==> src/rtl/mem_arb_pkg.sv <==
// Shared types and constants for the instruction/data memory arbiter.
package mem_arb_pkg;

    localparam int XLEN = 32;

    // Number of consecutive data grants tolerated while a fetch is waiting.
    localparam logic [2:0] STARVE_LIMIT = 3'd4;

    typedef enum logic [1:0] {
        IDLE  = 2'd0,
        ADDR  = 2'd1,
        RDATA = 2'd2,
        RESP  = 2'd3
    } state_t;

    typedef enum logic {
        REQ_IF = 1'b0,
        REQ_DM = 1'b1
    } req_id_t;

    // Saturating increment for the 3-bit starvation counter.
    function automatic logic [2:0] sat_inc3(input logic [2:0] v);
        return (v == 3'd7) ? v : v + 3'd1;
    endfunction

endpackage

==> src/rtl/mem_arb_pick.sv <==
// Combinational winner selection: data side normally wins, but a fetch that
// has been passed over STARVE_LIMIT times in a row is served next.
module mem_arb_pick
    import mem_arb_pkg::*;
(
    input  logic       if_req,
    input  logic       dm_req,
    input  logic [2:0] starve_cnt,
    output logic       winner
);

    // Winner is encoded with req_id_t values (REQ_DM / REQ_IF).
    always_comb begin
        winner = REQ_IF;
        if (if_req && (starve_cnt == STARVE_LIMIT)) begin
            winner = REQ_IF;
        end else if (dm_req) begin
            winner = REQ_DM;
        end else begin
            winner = REQ_IF;
        end
    end

endmodule

==> src/rtl/mem_arbiter.sv <==
// Two-requester memory arbiter: merges a fetch port and a data port onto a
// single request/ack/rvalid memory interface, one transaction at a time.
module mem_arbiter
    import mem_arb_pkg::*;
(
    input  logic            clk,
    input  logic            rst_n,

    input  logic            if_req,
    input  logic [XLEN-1:0] if_addr,
    output logic [XLEN-1:0] if_rdata,
    output logic            if_done,

    input  logic            dm_req,
    input  logic [3:0]      dm_we,
    input  logic [XLEN-1:0] dm_addr,
    input  logic [XLEN-1:0] dm_wdata,
    output logic [XLEN-1:0] dm_rdata,
    output logic            dm_done,

    output logic            mem_req,
    output logic [XLEN-1:0] mem_addr,
    output logic [3:0]      mem_we,
    output logic [XLEN-1:0] mem_wdata,
    input  logic            mem_ack,
    input  logic            mem_rvalid,
    input  logic [XLEN-1:0] mem_rdata,

    output logic            stall
);

    state_t          state_q, state_d;
    req_id_t         owner_q, owner_d;
    logic [2:0]      starve_cnt_q, starve_cnt_d;
    logic            mem_req_q, mem_req_d;
    logic [XLEN-1:0] mem_addr_q, mem_addr_d;
    logic [3:0]      mem_we_q, mem_we_d;
    logic [XLEN-1:0] mem_wdata_q, mem_wdata_d;
    logic            if_done_q, if_done_d;
    logic            dm_done_q, dm_done_d;
    logic [XLEN-1:0] if_rdata_q, if_rdata_d;
    logic [XLEN-1:0] dm_rdata_q, dm_rdata_d;

    logic            pick_winner;

    mem_arb_pick u_pick (
        .if_req     (if_req),
        .dm_req     (dm_req),
        .starve_cnt (starve_cnt_q),
        .winner     (pick_winner)
    );

    // Next-state, payload latching, read-data capture and done generation.
    always_comb begin
        state_d      = state_q;
        owner_d      = owner_q;
        starve_cnt_d = starve_cnt_q;
        mem_req_d    = mem_req_q;
        mem_addr_d   = mem_addr_q;
        mem_we_d     = mem_we_q;
        mem_wdata_d  = mem_wdata_q;
        if_done_d    = 1'b0;
        dm_done_d    = 1'b0;
        if_rdata_d   = if_rdata_q;
        dm_rdata_d   = dm_rdata_q;

        unique case (state_q)
            IDLE: begin
                if (if_req || dm_req) begin
                    mem_req_d = 1'b1;
                    state_d   = ADDR;
                    if (pick_winner == REQ_DM) begin
                        owner_d     = REQ_DM;
                        mem_addr_d  = dm_addr;
                        mem_we_d    = dm_we;
                        mem_wdata_d = dm_wdata;
                        if (if_req) begin
                            starve_cnt_d = sat_inc3(starve_cnt_q);
                        end
                    end else begin
                        owner_d      = REQ_IF;
                        mem_addr_d   = if_addr;
                        mem_we_d     = 4'b0000;
                        mem_wdata_d  = '0;
                        starve_cnt_d = 3'd0;
                    end
                end
            end

            ADDR: begin
                if (mem_ack) begin
                    mem_req_d = 1'b0;
                    if (mem_we_q != 4'b0000) begin
                        state_d = RESP;
                    end else if (mem_rvalid) begin
                        state_d = RESP;
                        if (owner_q == REQ_DM) begin
                            dm_rdata_d = mem_rdata;
                        end else begin
                            if_rdata_d = mem_rdata;
                        end
                    end else begin
                        state_d = RDATA;
                    end
                    if (state_d == RESP) begin
                        if_done_d = (owner_q == REQ_IF);
                        dm_done_d = (owner_q == REQ_DM);
                    end
                end
            end

            RDATA: begin
                if (mem_rvalid) begin
                    state_d = RESP;
                    if (owner_q == REQ_DM) begin
                        dm_rdata_d = mem_rdata;
                        dm_done_d  = 1'b1;
                    end else begin
                        if_rdata_d = mem_rdata;
                        if_done_d  = 1'b1;
                    end
                end
            end

            RESP: begin
                state_d = IDLE;
            end

            default: begin
                state_d = IDLE;
            end
        endcase
    end

    // State and datapath registers; reset abandons any in-flight access.
    always_ff @(posedge clk or negedge rst_n) begin
        if (!rst_n) begin
            state_q      <= IDLE;
            owner_q      <= REQ_IF;
            starve_cnt_q <= 3'd0;
            mem_req_q    <= 1'b0;
            mem_addr_q   <= '0;
            mem_we_q     <= 4'b0000;
            mem_wdata_q  <= '0;
            if_done_q    <= 1'b0;
            dm_done_q    <= 1'b0;
            if_rdata_q   <= '0;
            dm_rdata_q   <= '0;
        end else begin
            state_q      <= state_d;
            owner_q      <= owner_d;
            starve_cnt_q <= starve_cnt_d;
            mem_req_q    <= mem_req_d;
            mem_addr_q   <= mem_addr_d;
            mem_we_q     <= mem_we_d;
            mem_wdata_q  <= mem_wdata_d;
            if_done_q    <= if_done_d;
            dm_done_q    <= dm_done_d;
            if_rdata_q   <= if_rdata_d;
            dm_rdata_q   <= dm_rdata_d;
        end
    end

    // Output wiring; stall freezes the CPU while either side is waiting.
    always_comb begin
        mem_req   = mem_req_q;
        mem_addr  = mem_addr_q;
        mem_we    = mem_we_q;
        mem_wdata = mem_wdata_q;
        if_done   = if_done_q;
        dm_done   = dm_done_q;
        if_rdata  = if_rdata_q;
        dm_rdata  = dm_rdata_q;
        stall     = (if_req & ~if_done_q) | (dm_req & ~dm_done_q);
    end

endmodule

==> config.mk <==
export PLATFORM = ihp-sg13g2
export DESIGN_NAME = mem_arbiter
export DESIGN_NICKNAME = d
export VERILOG_FILES = /design/src/rtl/mem_arb_pkg.sv /design/src/rtl/mem_arb_pick.sv /design/src/rtl/mem_arbiter.sv
export SDC_FILE = /design/constraint.sdc
export NUM_CORES = 1
export LEC_CHECK = 0
export BUFFER_PORTS_ARGS = -buffer_cell sg13g2_buf_2
export CELL_PAD_IN_SITES_DETAIL_PLACEMENT = 0
export CELL_PAD_IN_SITES_GLOBAL_PLACEMENT = 2
export CORE_ASPECT_RATIO = 1.25
export CORE_MARGIN = 24
export CORE_UTILIZATION = 32
export CTS_CLUSTER_SIZE = 4
export DETAILED_ROUTE_END_ITERATION = 6
export HOLD_SLACK_MARGIN = 0.12
export PLACE_DENSITY = 0.86
export SYNTH_ARGS = -nofsm -noshare
export SYNTH_HDL_FRONTEND = slang
export SYNTH_SLANG_ARGS = --single-unit
==> constraint.sdc <==
create_clock -name clk -period 1.3 [get_ports clk]
set_input_delay 0.26 -clock clk [delete_from_list [all_inputs] [get_ports clk]]
set_output_delay 0.26 -clock clk [all_outputs]
set_load 0.05 [all_outputs]
==> results of run 1 <==
[power breakdown]
| part | total, µW | internal (µW) | switching (µW) |
|---|---|---|---|
| logic | 7950 | 2840 | 5120 |
| registers | 9350 | 8650 | 704 |
| clock network | 5270 | 3670 | 1590 |
[per-layer routing]
metal | share of wire [%] | vias to the layer above | GRT usage (%)
Metal5 | 0 | - | 0
Metal4 | 2.6 | 0 | 0.233
Metal3 | 44 | 103 | 12.6
Metal2 | 54 | 2585 | 19.8
Metal1 | - | 2862 | -
[worst paths after layout]
path                                 to  slack [ns]  depth (start not counted)
setup / recovery           if_rdata[23]        0.04                          7
hold / removal             mem_wdata[8]        0.18                          1
setup reg to reg           if_rdata[23]        0.06                          6
hold reg to reg            mem_addr[27]        0.30                          2
max in group asynchronous   dm_rdata[5]        0.69                          3
min in group clk             state_q[0]        0.25                          4
[cells by family (layout without fill, tap and decap cells)]
family | after synthesis | after routing
multiplexers | 64 | 64
buffers and inverters | 45 | 565
flip-flops | 141 | 141
AO/OA/AOI/OAI | 56 | 56
AND/OR/NAND/NOR | 189 | 189
[area by class of cell]
type / instances / area, µm² / area share [%]
inverters: 8 / 43.5 / 0.248
repair buffers: 495 / 5550 / 31.6
multi-input cells: 309 / 3480 / 19.8
clock buffers: 49 / 1500 / 8.57
flip-flops and latches: 141 / 6910 / 39.4
clock inverters: 13 / 70.8 / 0.403
[Yosys cell counts, types with 2 or more instances]
master,instances
mux2_1,62
or2_1,3
nand2b_1,2
buf_2,13
nand3_1,97
and2_1,39
a21oi_1,6
nor2_1,8
nor3_1,2
mux2_2,2
o21ai_1,8
nand2_1,36
a21o_1,40
dfrbpq_1,141
buf_1,17
inv_1,8
buf_8,6
[worst max-delay path, stage by stage]
cell and delay [ns]:
dlygate4sd3_1 0.41, and2_1 0.13, nand4_1 0.17, a21oi_2 0.15
buf_8 0.12, buf_4 0.11, mux2_1 0.16
[stage by stage]
stage / power, µW / cell area, µm² / hold WS [ns] / utilization, % / cells
2_1_floorplan: 14400 / 10800 / 0.268 / - / 495
4_1_cts: 22600 / 17500 / 0.173 / 53.1 / 1010
3_5_place_dp: 17000 / 13700 / 0.295 / 41.6 / 813
5_1_grt: 23500 / 17600 / 0.179 / 53.4 / 1015
6_report: 22600 / 17600 / 0.179 / 53.4 / 1015
3_3_place_gp: 17000 / 13700 / 0.290 / 41.6 / 813
[registers in the layout, indices dropped and copies added, names as in the netlist, 2 cells and up]
signal / flops
dm_rdata: 32
if_rdata: 32
mem_addr: 32
mem_wdata: 32
mem_we: 4
starve_cnt_q: 3
state_q: 2
[timing repair]
action | in CTS | in global routing
gates resized for setup | 1 | 9
hold buffers | 135 | 0
cloned | 0 | 0
pin swaps | 0 | 2
endpoints found under the setup margin | 9 | 73
setup buffers | 0 | 6
endpoints found under the hold margin | 137 | 0
==> results.ini, run 1 <==
[global_routing]
antenna_found_initial=0
grt_overflow_total=0
grtUsageTotal_pct=7.99
grt_pass1_wl_um=47800
grt_max_degree=17
grt_pass1_vias=6110

[die]
initial_utilization_pct=32.9
fp.dieH_um=254
core.rowCount=53
io_pins=274
nWellTaps=0
die-area_mm2=0.0539
core_area_mm2=0.0329
fp.dieW_um=213

[synthesis]
synth_area_per_cell_um2=21.9
synth-simple-area-share_pct=15.2
synth.cell_area_mm2=0.0108
synth_flop_cell=dfrbpq_1
synth_comb_area_leader=simple AND/OR/NAND/NOR gates
syn_inst=495
yosys-top-cells-area=dfrbpq_1, mux2_1, nand3_1, a21o_1, and2_1
yosys.area.top_type=dfrbpq_1
synth_cell_types=22
ys_ff_latch=141
synth_top_area_share_pct=63.8
ys_seq_area_share_pct=63.8
synthMuxAreaShare_pct=10.8
synth-xor-area-share_pct=0
ys_warn_count=1
postSynthNetCount=633
synth-compound-area-share_pct=6.13

[detailed_routing]
detail-route-antenna-nets=0
drtIter0Drc=326
vias=5550
metal4_wirelength_um=838
first_pass_iters=4
metal2Wirelength_um=17500
routed_wl_um=32700
wl_per_cell_um=32.2
via_per_inst=5.47
wl_metal3_um=14400
drc_errors=0

[sta]
final-setup-viol-count=0
fin_setup_tns_ns=0
fmax_ghz=0.792
skew_ns=0.00573
finalHoldViolations=0
slew_headroom_pct=90.1
drv_fanout=1
finalWorstSetupSlack_ns=0.0368
period_share_pct=97.2
tightest_slew_ns=0.248
min_period_ns=1.26
drv_slew=0

[final_layout]
fillers=1703
antenna_cells=0
area_growth_pct=62.1
layout_commonest_cell=buf_2
drive_gt1_share_pct=35.4
layout.nets=1142
layout_common_cells=buf_2, dfrbpq_1, dlygate4sd3_1, nand3_1, mux2_1

[status]
status=complete, but fails checks
violations=fanout limit

[clocking]
htreeDepth=5
cts_max_path_buffers=3
clock-sinks=141
clkSlewWorstSetupHoldPaths_ns=0.03
cts_buffers=49
cts_tree=built
clk_latency_ns=0.37
clock-root-buffer=buf_8

[power_and_ir_drop]
leakagePower_uw=1.14
peakVddDrop_uv=11100
p_per_area_mw_per_mm2=1290

[placed_design]
dp_slack_ns=0.00333
hpwl_um=23600
gp_congestion=0.577
io_buffers=273

[setup_path]
cp-startpoint=mem_ack
r2r-start=mem_we[1]
required_ns=1.55
worstPathArrival_ns=1.51
worst_setup_path_start_kind=primary input
endpoint_kind=flop
path_max_fanout=8
worstSetupPathType=primary input to flop

[run]
drv_cap=0

[min_path]
hp-class=primary input to async pin

(Power assumes the default switching activity.)
==> run 2: changes to the inputs <==
- clock period: 1.3 -> 1.21 ns (I/O delays scaled with it)
==> results.ini, run 2 (same netlist as run 1, synthesis figures left out) <==
[die]
fp.dieH_um=254
fp.dieW_um=213
core.rowCount=53
core_area_mm2=0.0329
die-area_mm2=0.0539
nWellTaps=0
initial_utilization_pct=32.9
io_pins=274

[placed_design]
dp_slack_ns=-0.0329
placed_cells=825
gp_congestion=0.597
hpwl_um=23500
io_buffers=273

[final_layout]
fin_util_pct=54.7
area_growth_pct=66.2
seq_area_mm2=0.00691
layout.nets=1152
drive_gt1_share_pct=37.3
antenna_cells=0
stdcell_count=1026
multiInputGateArea_mm2=0.00348
layout_common_cells=buf_2, dfrbpq_1, dlygate4sd3_1, nand3_1, mux2_1
layout_commonest_cell=buf_2
fillers=1679

[global_routing]
grt_overflow_total=0
grt_pass1_wl_um=46000
grt_pass1_vias=5895
antenna_found_initial=0
grt_max_degree=17
grtUsageTotal_pct=7.72

[clocking]
cts_buffers=49
clkSlewWorstSetupHoldPaths_ns=0.03
htreeDepth=5
clock-root-buffer=buf_8
cts_tree=built
cts_max_path_buffers=3
clock-sinks=141
clk_latency_ns=0.38

[setup_path]
path_max_fanout=6
required_ns=1.46
worstPathArrival_ns=1.43
endpoint_kind=flop
worst_setup_path_start_kind=flop
worstSetupPathType=flop to flop
r2r_slack_ns=0.03

[sta]
finalHoldViolations=0
tightest_slew_ns=0.254
slew_headroom_pct=89.9
drv_fanout=1
hold_ws_ns=0.122
fmax_ghz=0.845
rsz0062_at_grt=true
final-setup-viol-count=0
period_share_pct=97.8
min_period_ns=1.18
finalWorstSetupSlack_ns=0.0262
fin_setup_tns_ns=0
drv_slew=0
skew_ns=0.0174

[status]
status=complete, but fails checks
violations=fanout limit

[power_and_ir_drop]
peakVddDrop_uv=16300
p_per_area_mw_per_mm2=1360
leakagePower_uw=1.12

[detailed_routing]
wl_per_cell_um=31.0
drc_errors=0
first_pass_iters=4
vias=5559
routed_wl_um=31800
detail-route-antenna-nets=0
wl_metal3_um=14600
drtIter0Drc=276
metal2Wirelength_um=16700
metal4_wirelength_um=467
via_per_inst=5.42

[min_path]
hp-class=primary input to flop

[run]
drv_cap=0

[run 2: cell type report]
| cell class | instances | share of cell area [%] |
|---|---|---|
| Sequential cell | 141 | 38.4 |
| Timing Repair Buffer | 505 | 33.2 |
| Multi-Input combinational cell | 309 | 19.4 |
| Clock buffer | 50 | 8.40 |
| Clock inverter | 13 | 0.393 |
| Inverter | 8 | 0.242 |
[run 2: final timing paths]
check | start | to | cells after the start
worst max-delay path | mem_we[1] | dm_rdata[22] | 7
worst min-delay path | if_addr[31] | mem_addr[31] | 3
worst max register to register | mem_we[1] | dm_rdata[22] | 7
worst min register to register | mem_addr[16] | mem_addr[16] | 2
max in group asynchronous | rst_n | mem_wdata[10] | 3
min in group asynchronous | rst_n | dm_rdata[11] | 2
[run 2: report_power, final]
| part | internal [µW] | switching, µW |
|---|---|---|
| combinational | 3280 | 5510 |
| sequential | 9300 | 750 |
| clock | 3960 | 1730 |
[run 2: worst max-delay path, cell delays in order, from the launching register on]
cell	delay, ns
dfrbpq_2	0.19
nor4_2	0.19
nand4_1	0.12
buf_2	0.11
a21o_1	0.12
buf_8	0.11
buf_16	0.09
mux2_1	0.14
[run 2: layer usage]
layer	vias up	part of all wire, %	track usage, %
Metal1	2878	-	-
Metal3	83	46	12.7
Metal5	-	0.028	0
Metal2	2596	52	18.6
Metal4	2	1.5	0.169
[run 2: per-stage QoR]
step / area, µm² / power [µW]
final: 18000 / 24500
after global routing: 18000 / 25500
after CTS: 17800 / 24500
after detailed placement: 14000 / 18500
after global placement: 14000 / 18400
after floorplan: 10800 / 15500
[run 2: timing repair]
action                     in CTS  in global routing
setup endpoints to repair      28                 74
hold buffers                  132                  0
setup buffers                   1                  5
pin swaps                       1                  3
gates resized for setup         0                 18
hold endpoints to repair      135                  0
==> run 3: changes to the inputs <==
- CORE_ASPECT_RATIO: 1.25 -> not set
- CORE_UTILIZATION: 32 -> 35
- PLACE_DENSITY: 0.86 -> 0.93
- clock period: 1.21 -> 1.48 ns (I/O delays scaled with it)
==> results.ini, run 3 (same netlist as run 1, synthesis figures left out) <==
[setup_path]
reg2reg_depth=7
required_ns=1.73
path_common_cell=nand3_1
reg2reg_to=mem_addr[13]
crit_slowest_cell=dlygate4sd3_1
cp-endpoint=mem_addr[13]
path_delay_family=buffers and inverters
max_stage_delay_ns=0.36
worstPathArrival_ns=1.62
worstSetupPathType=flop to flop
path_max_fanout=8
worst_setup_path_start_kind=flop
cp-startpoint=starve_cnt_q[2]
path_cells=and2_1, a21o_1, buf_2, buf_1, nand3_1, nand3_1, dlygate4sd3_1
crit_buf_inv=3
endpoint_kind=flop
r2r-start=starve_cnt_q[2]
crit_cells=7
r2r_slack_ns=0.10

[die]
core.rowCount=45
initial_utilization_pct=36.2
nWellTaps=0
core_area_mm2=0.0299
fp.dieH_um=224
die-area_mm2=0.0501
io_pins=274
fp.dieW_um=224

[sta]
hold_ws_ns=0.146
period_share_pct=92.9
min_period_ns=1.38
slew_headroom_pct=90.3
fmax_ghz=0.727
skew_ns=0.00732
final-setup-viol-count=0
finalWorstSetupSlack_ns=0.105
tightest_slew_ns=0.242
drv_slew=0
finalHoldViolations=0
drv_fanout=1

[status]
violations=fanout limit
status=complete, but fails checks

[final_layout]
layout_common_cells=buf_2, dfrbpq_1, dlygate4sd3_1, nand3_1, mux2_1
fin_util_pct=57.8
drive_gt1_share_pct=35.6
final_area_mm2=0.0173
layout.nets=1131
layout_commonest_cell=buf_2
antenna_cells=0
area_growth_pct=59.5

[power_and_ir_drop]
clockPowerShare_pct=23.0
seqPwrFrac_pct=41.4
p_sw_uw=6500
peakVddDrop_uv=16900
sw_frac_of_total_pct=32.6
leakagePower_uw=0.966
p_comb_share_pct=35.6
internal-power_uw=13400
power.total_uw=19900
p_per_area_mw_per_mm2=1150

[clocking]
cts_max_path_buffers=3
clkSlewWorstSetupHoldPaths_ns=0.03
clock-sinks=141
cts_buffers=49
cts_tree=built
clock-root-buffer=buf_8
htreeDepth=5
clk_latency_ns=0.37

[placed_design]
placed_area_mm2=0.0136
gp_congestion=0.598
dp_slack_ns=0.0700
hpwl_um=23300
io_buffers=273

[global_routing]
antenna_found_initial=0
grtUsageTotal_pct=8.32
grt_max_degree=17
grt_overflow_total=0
grt_pass1_vias=6018
grt_pass1_wl_um=46700

[detailed_routing]
wl_per_cell_um=32.0
via_per_inst=5.42
drtIter0Drc=284
routed_wl_um=32100
detail-route-antenna-nets=0
drc_errors=0
first_pass_iters=4
vias=5443

[min_path]
hp-class=primary input to flop

[run]
drv_cap=0

==> run 3: cell types whose count changed in the layout (fill, tap and decap cells not counted), moves of 2 or more <==
cell	delta
dlygate4sd3_1	-6
dfrbpq_1	+3
buf_8	-20
buf_2	-2
buf_16	-5
buf_1	+11
dfrbpq_2	-3
==> run 3: metal layers <==
| layer | GRT usage (%) | wire [µm] |
|---|---|---|
| Metal4 | 0.422 | 931 |
| Metal5 | 0 | 0 |
| Metal2 | 19.7 | 16500 |
| Metal3 | 13.8 | 14700 |
==> run 3: timing repair <==
action	in CTS	in global routing
setup buffers	0	2
gates resized for setup	0	10
endpoints found under the hold margin	110	6
endpoints found under the setup margin	0	33
hold buffers	120	6
==> run 3: layout make-up <==
type                       instances  area [µm²]
clock buffer                      49        1500
clock inverter                    13        70.8
fill                            1477       12600
inverter                           8        43.5
multi-input combinational        309        3490
sequential                       141        6910
timing repair buffer             484        5240
==> run 3: worst min path at each step <==
stage | startpoint | to | slack (ns) | cells past startpoint
6_report | if_addr[23] | mem_addr[23] | 0.15 | 3
5_1_grt | mem_rdata[0] | if_rdata[0] | 0.13 | 2
4_1_cts | mem_rdata[4] | if_rdata[4] | 0.12 | 2
3_5_place_dp | mem_addr[18] | mem_addr[18] | 0.30 | 2
3_3_place_gp | mem_addr[30] | mem_addr[30] | 0.29 | 2
2_1_floorplan | owner_q | if_done | 0.27 | 1
==> run 3: power by group through the flow <==
stage / combinational (µW) / clock (µW) / sequential, µW
6_report: 7090 / 4590 / 8250
5_1_grt: 7490 / 4830 / 8390
4_1_cts: 7050 / 4630 / 8240
3_5_place_dp: 6590 / 0 / 8260
3_3_place_gp: 6570 / 0 / 8230
2_1_floorplan: 1850 / 0 / 10800
==> run 3: per-stage QoR <==
step | TNS [ns] | instances
floorplan | 0 | 495
global placement | 0 | 813
detailed placement | 0 | 814
CTS | 0 | 996
global route | -0.00105 | 1004
finish | 0 | 1004
==> run 3: worst register-to-register path, stage by stage (launching register included) <==
cell	delay, ns
dfrbpq_1	0.22
and2_1	0.13
a21o_1	0.12
buf_2	0.14
buf_1	0.13
nand3_1	0.10
nand3_1	0.06
dlygate4sd3_1	0.36
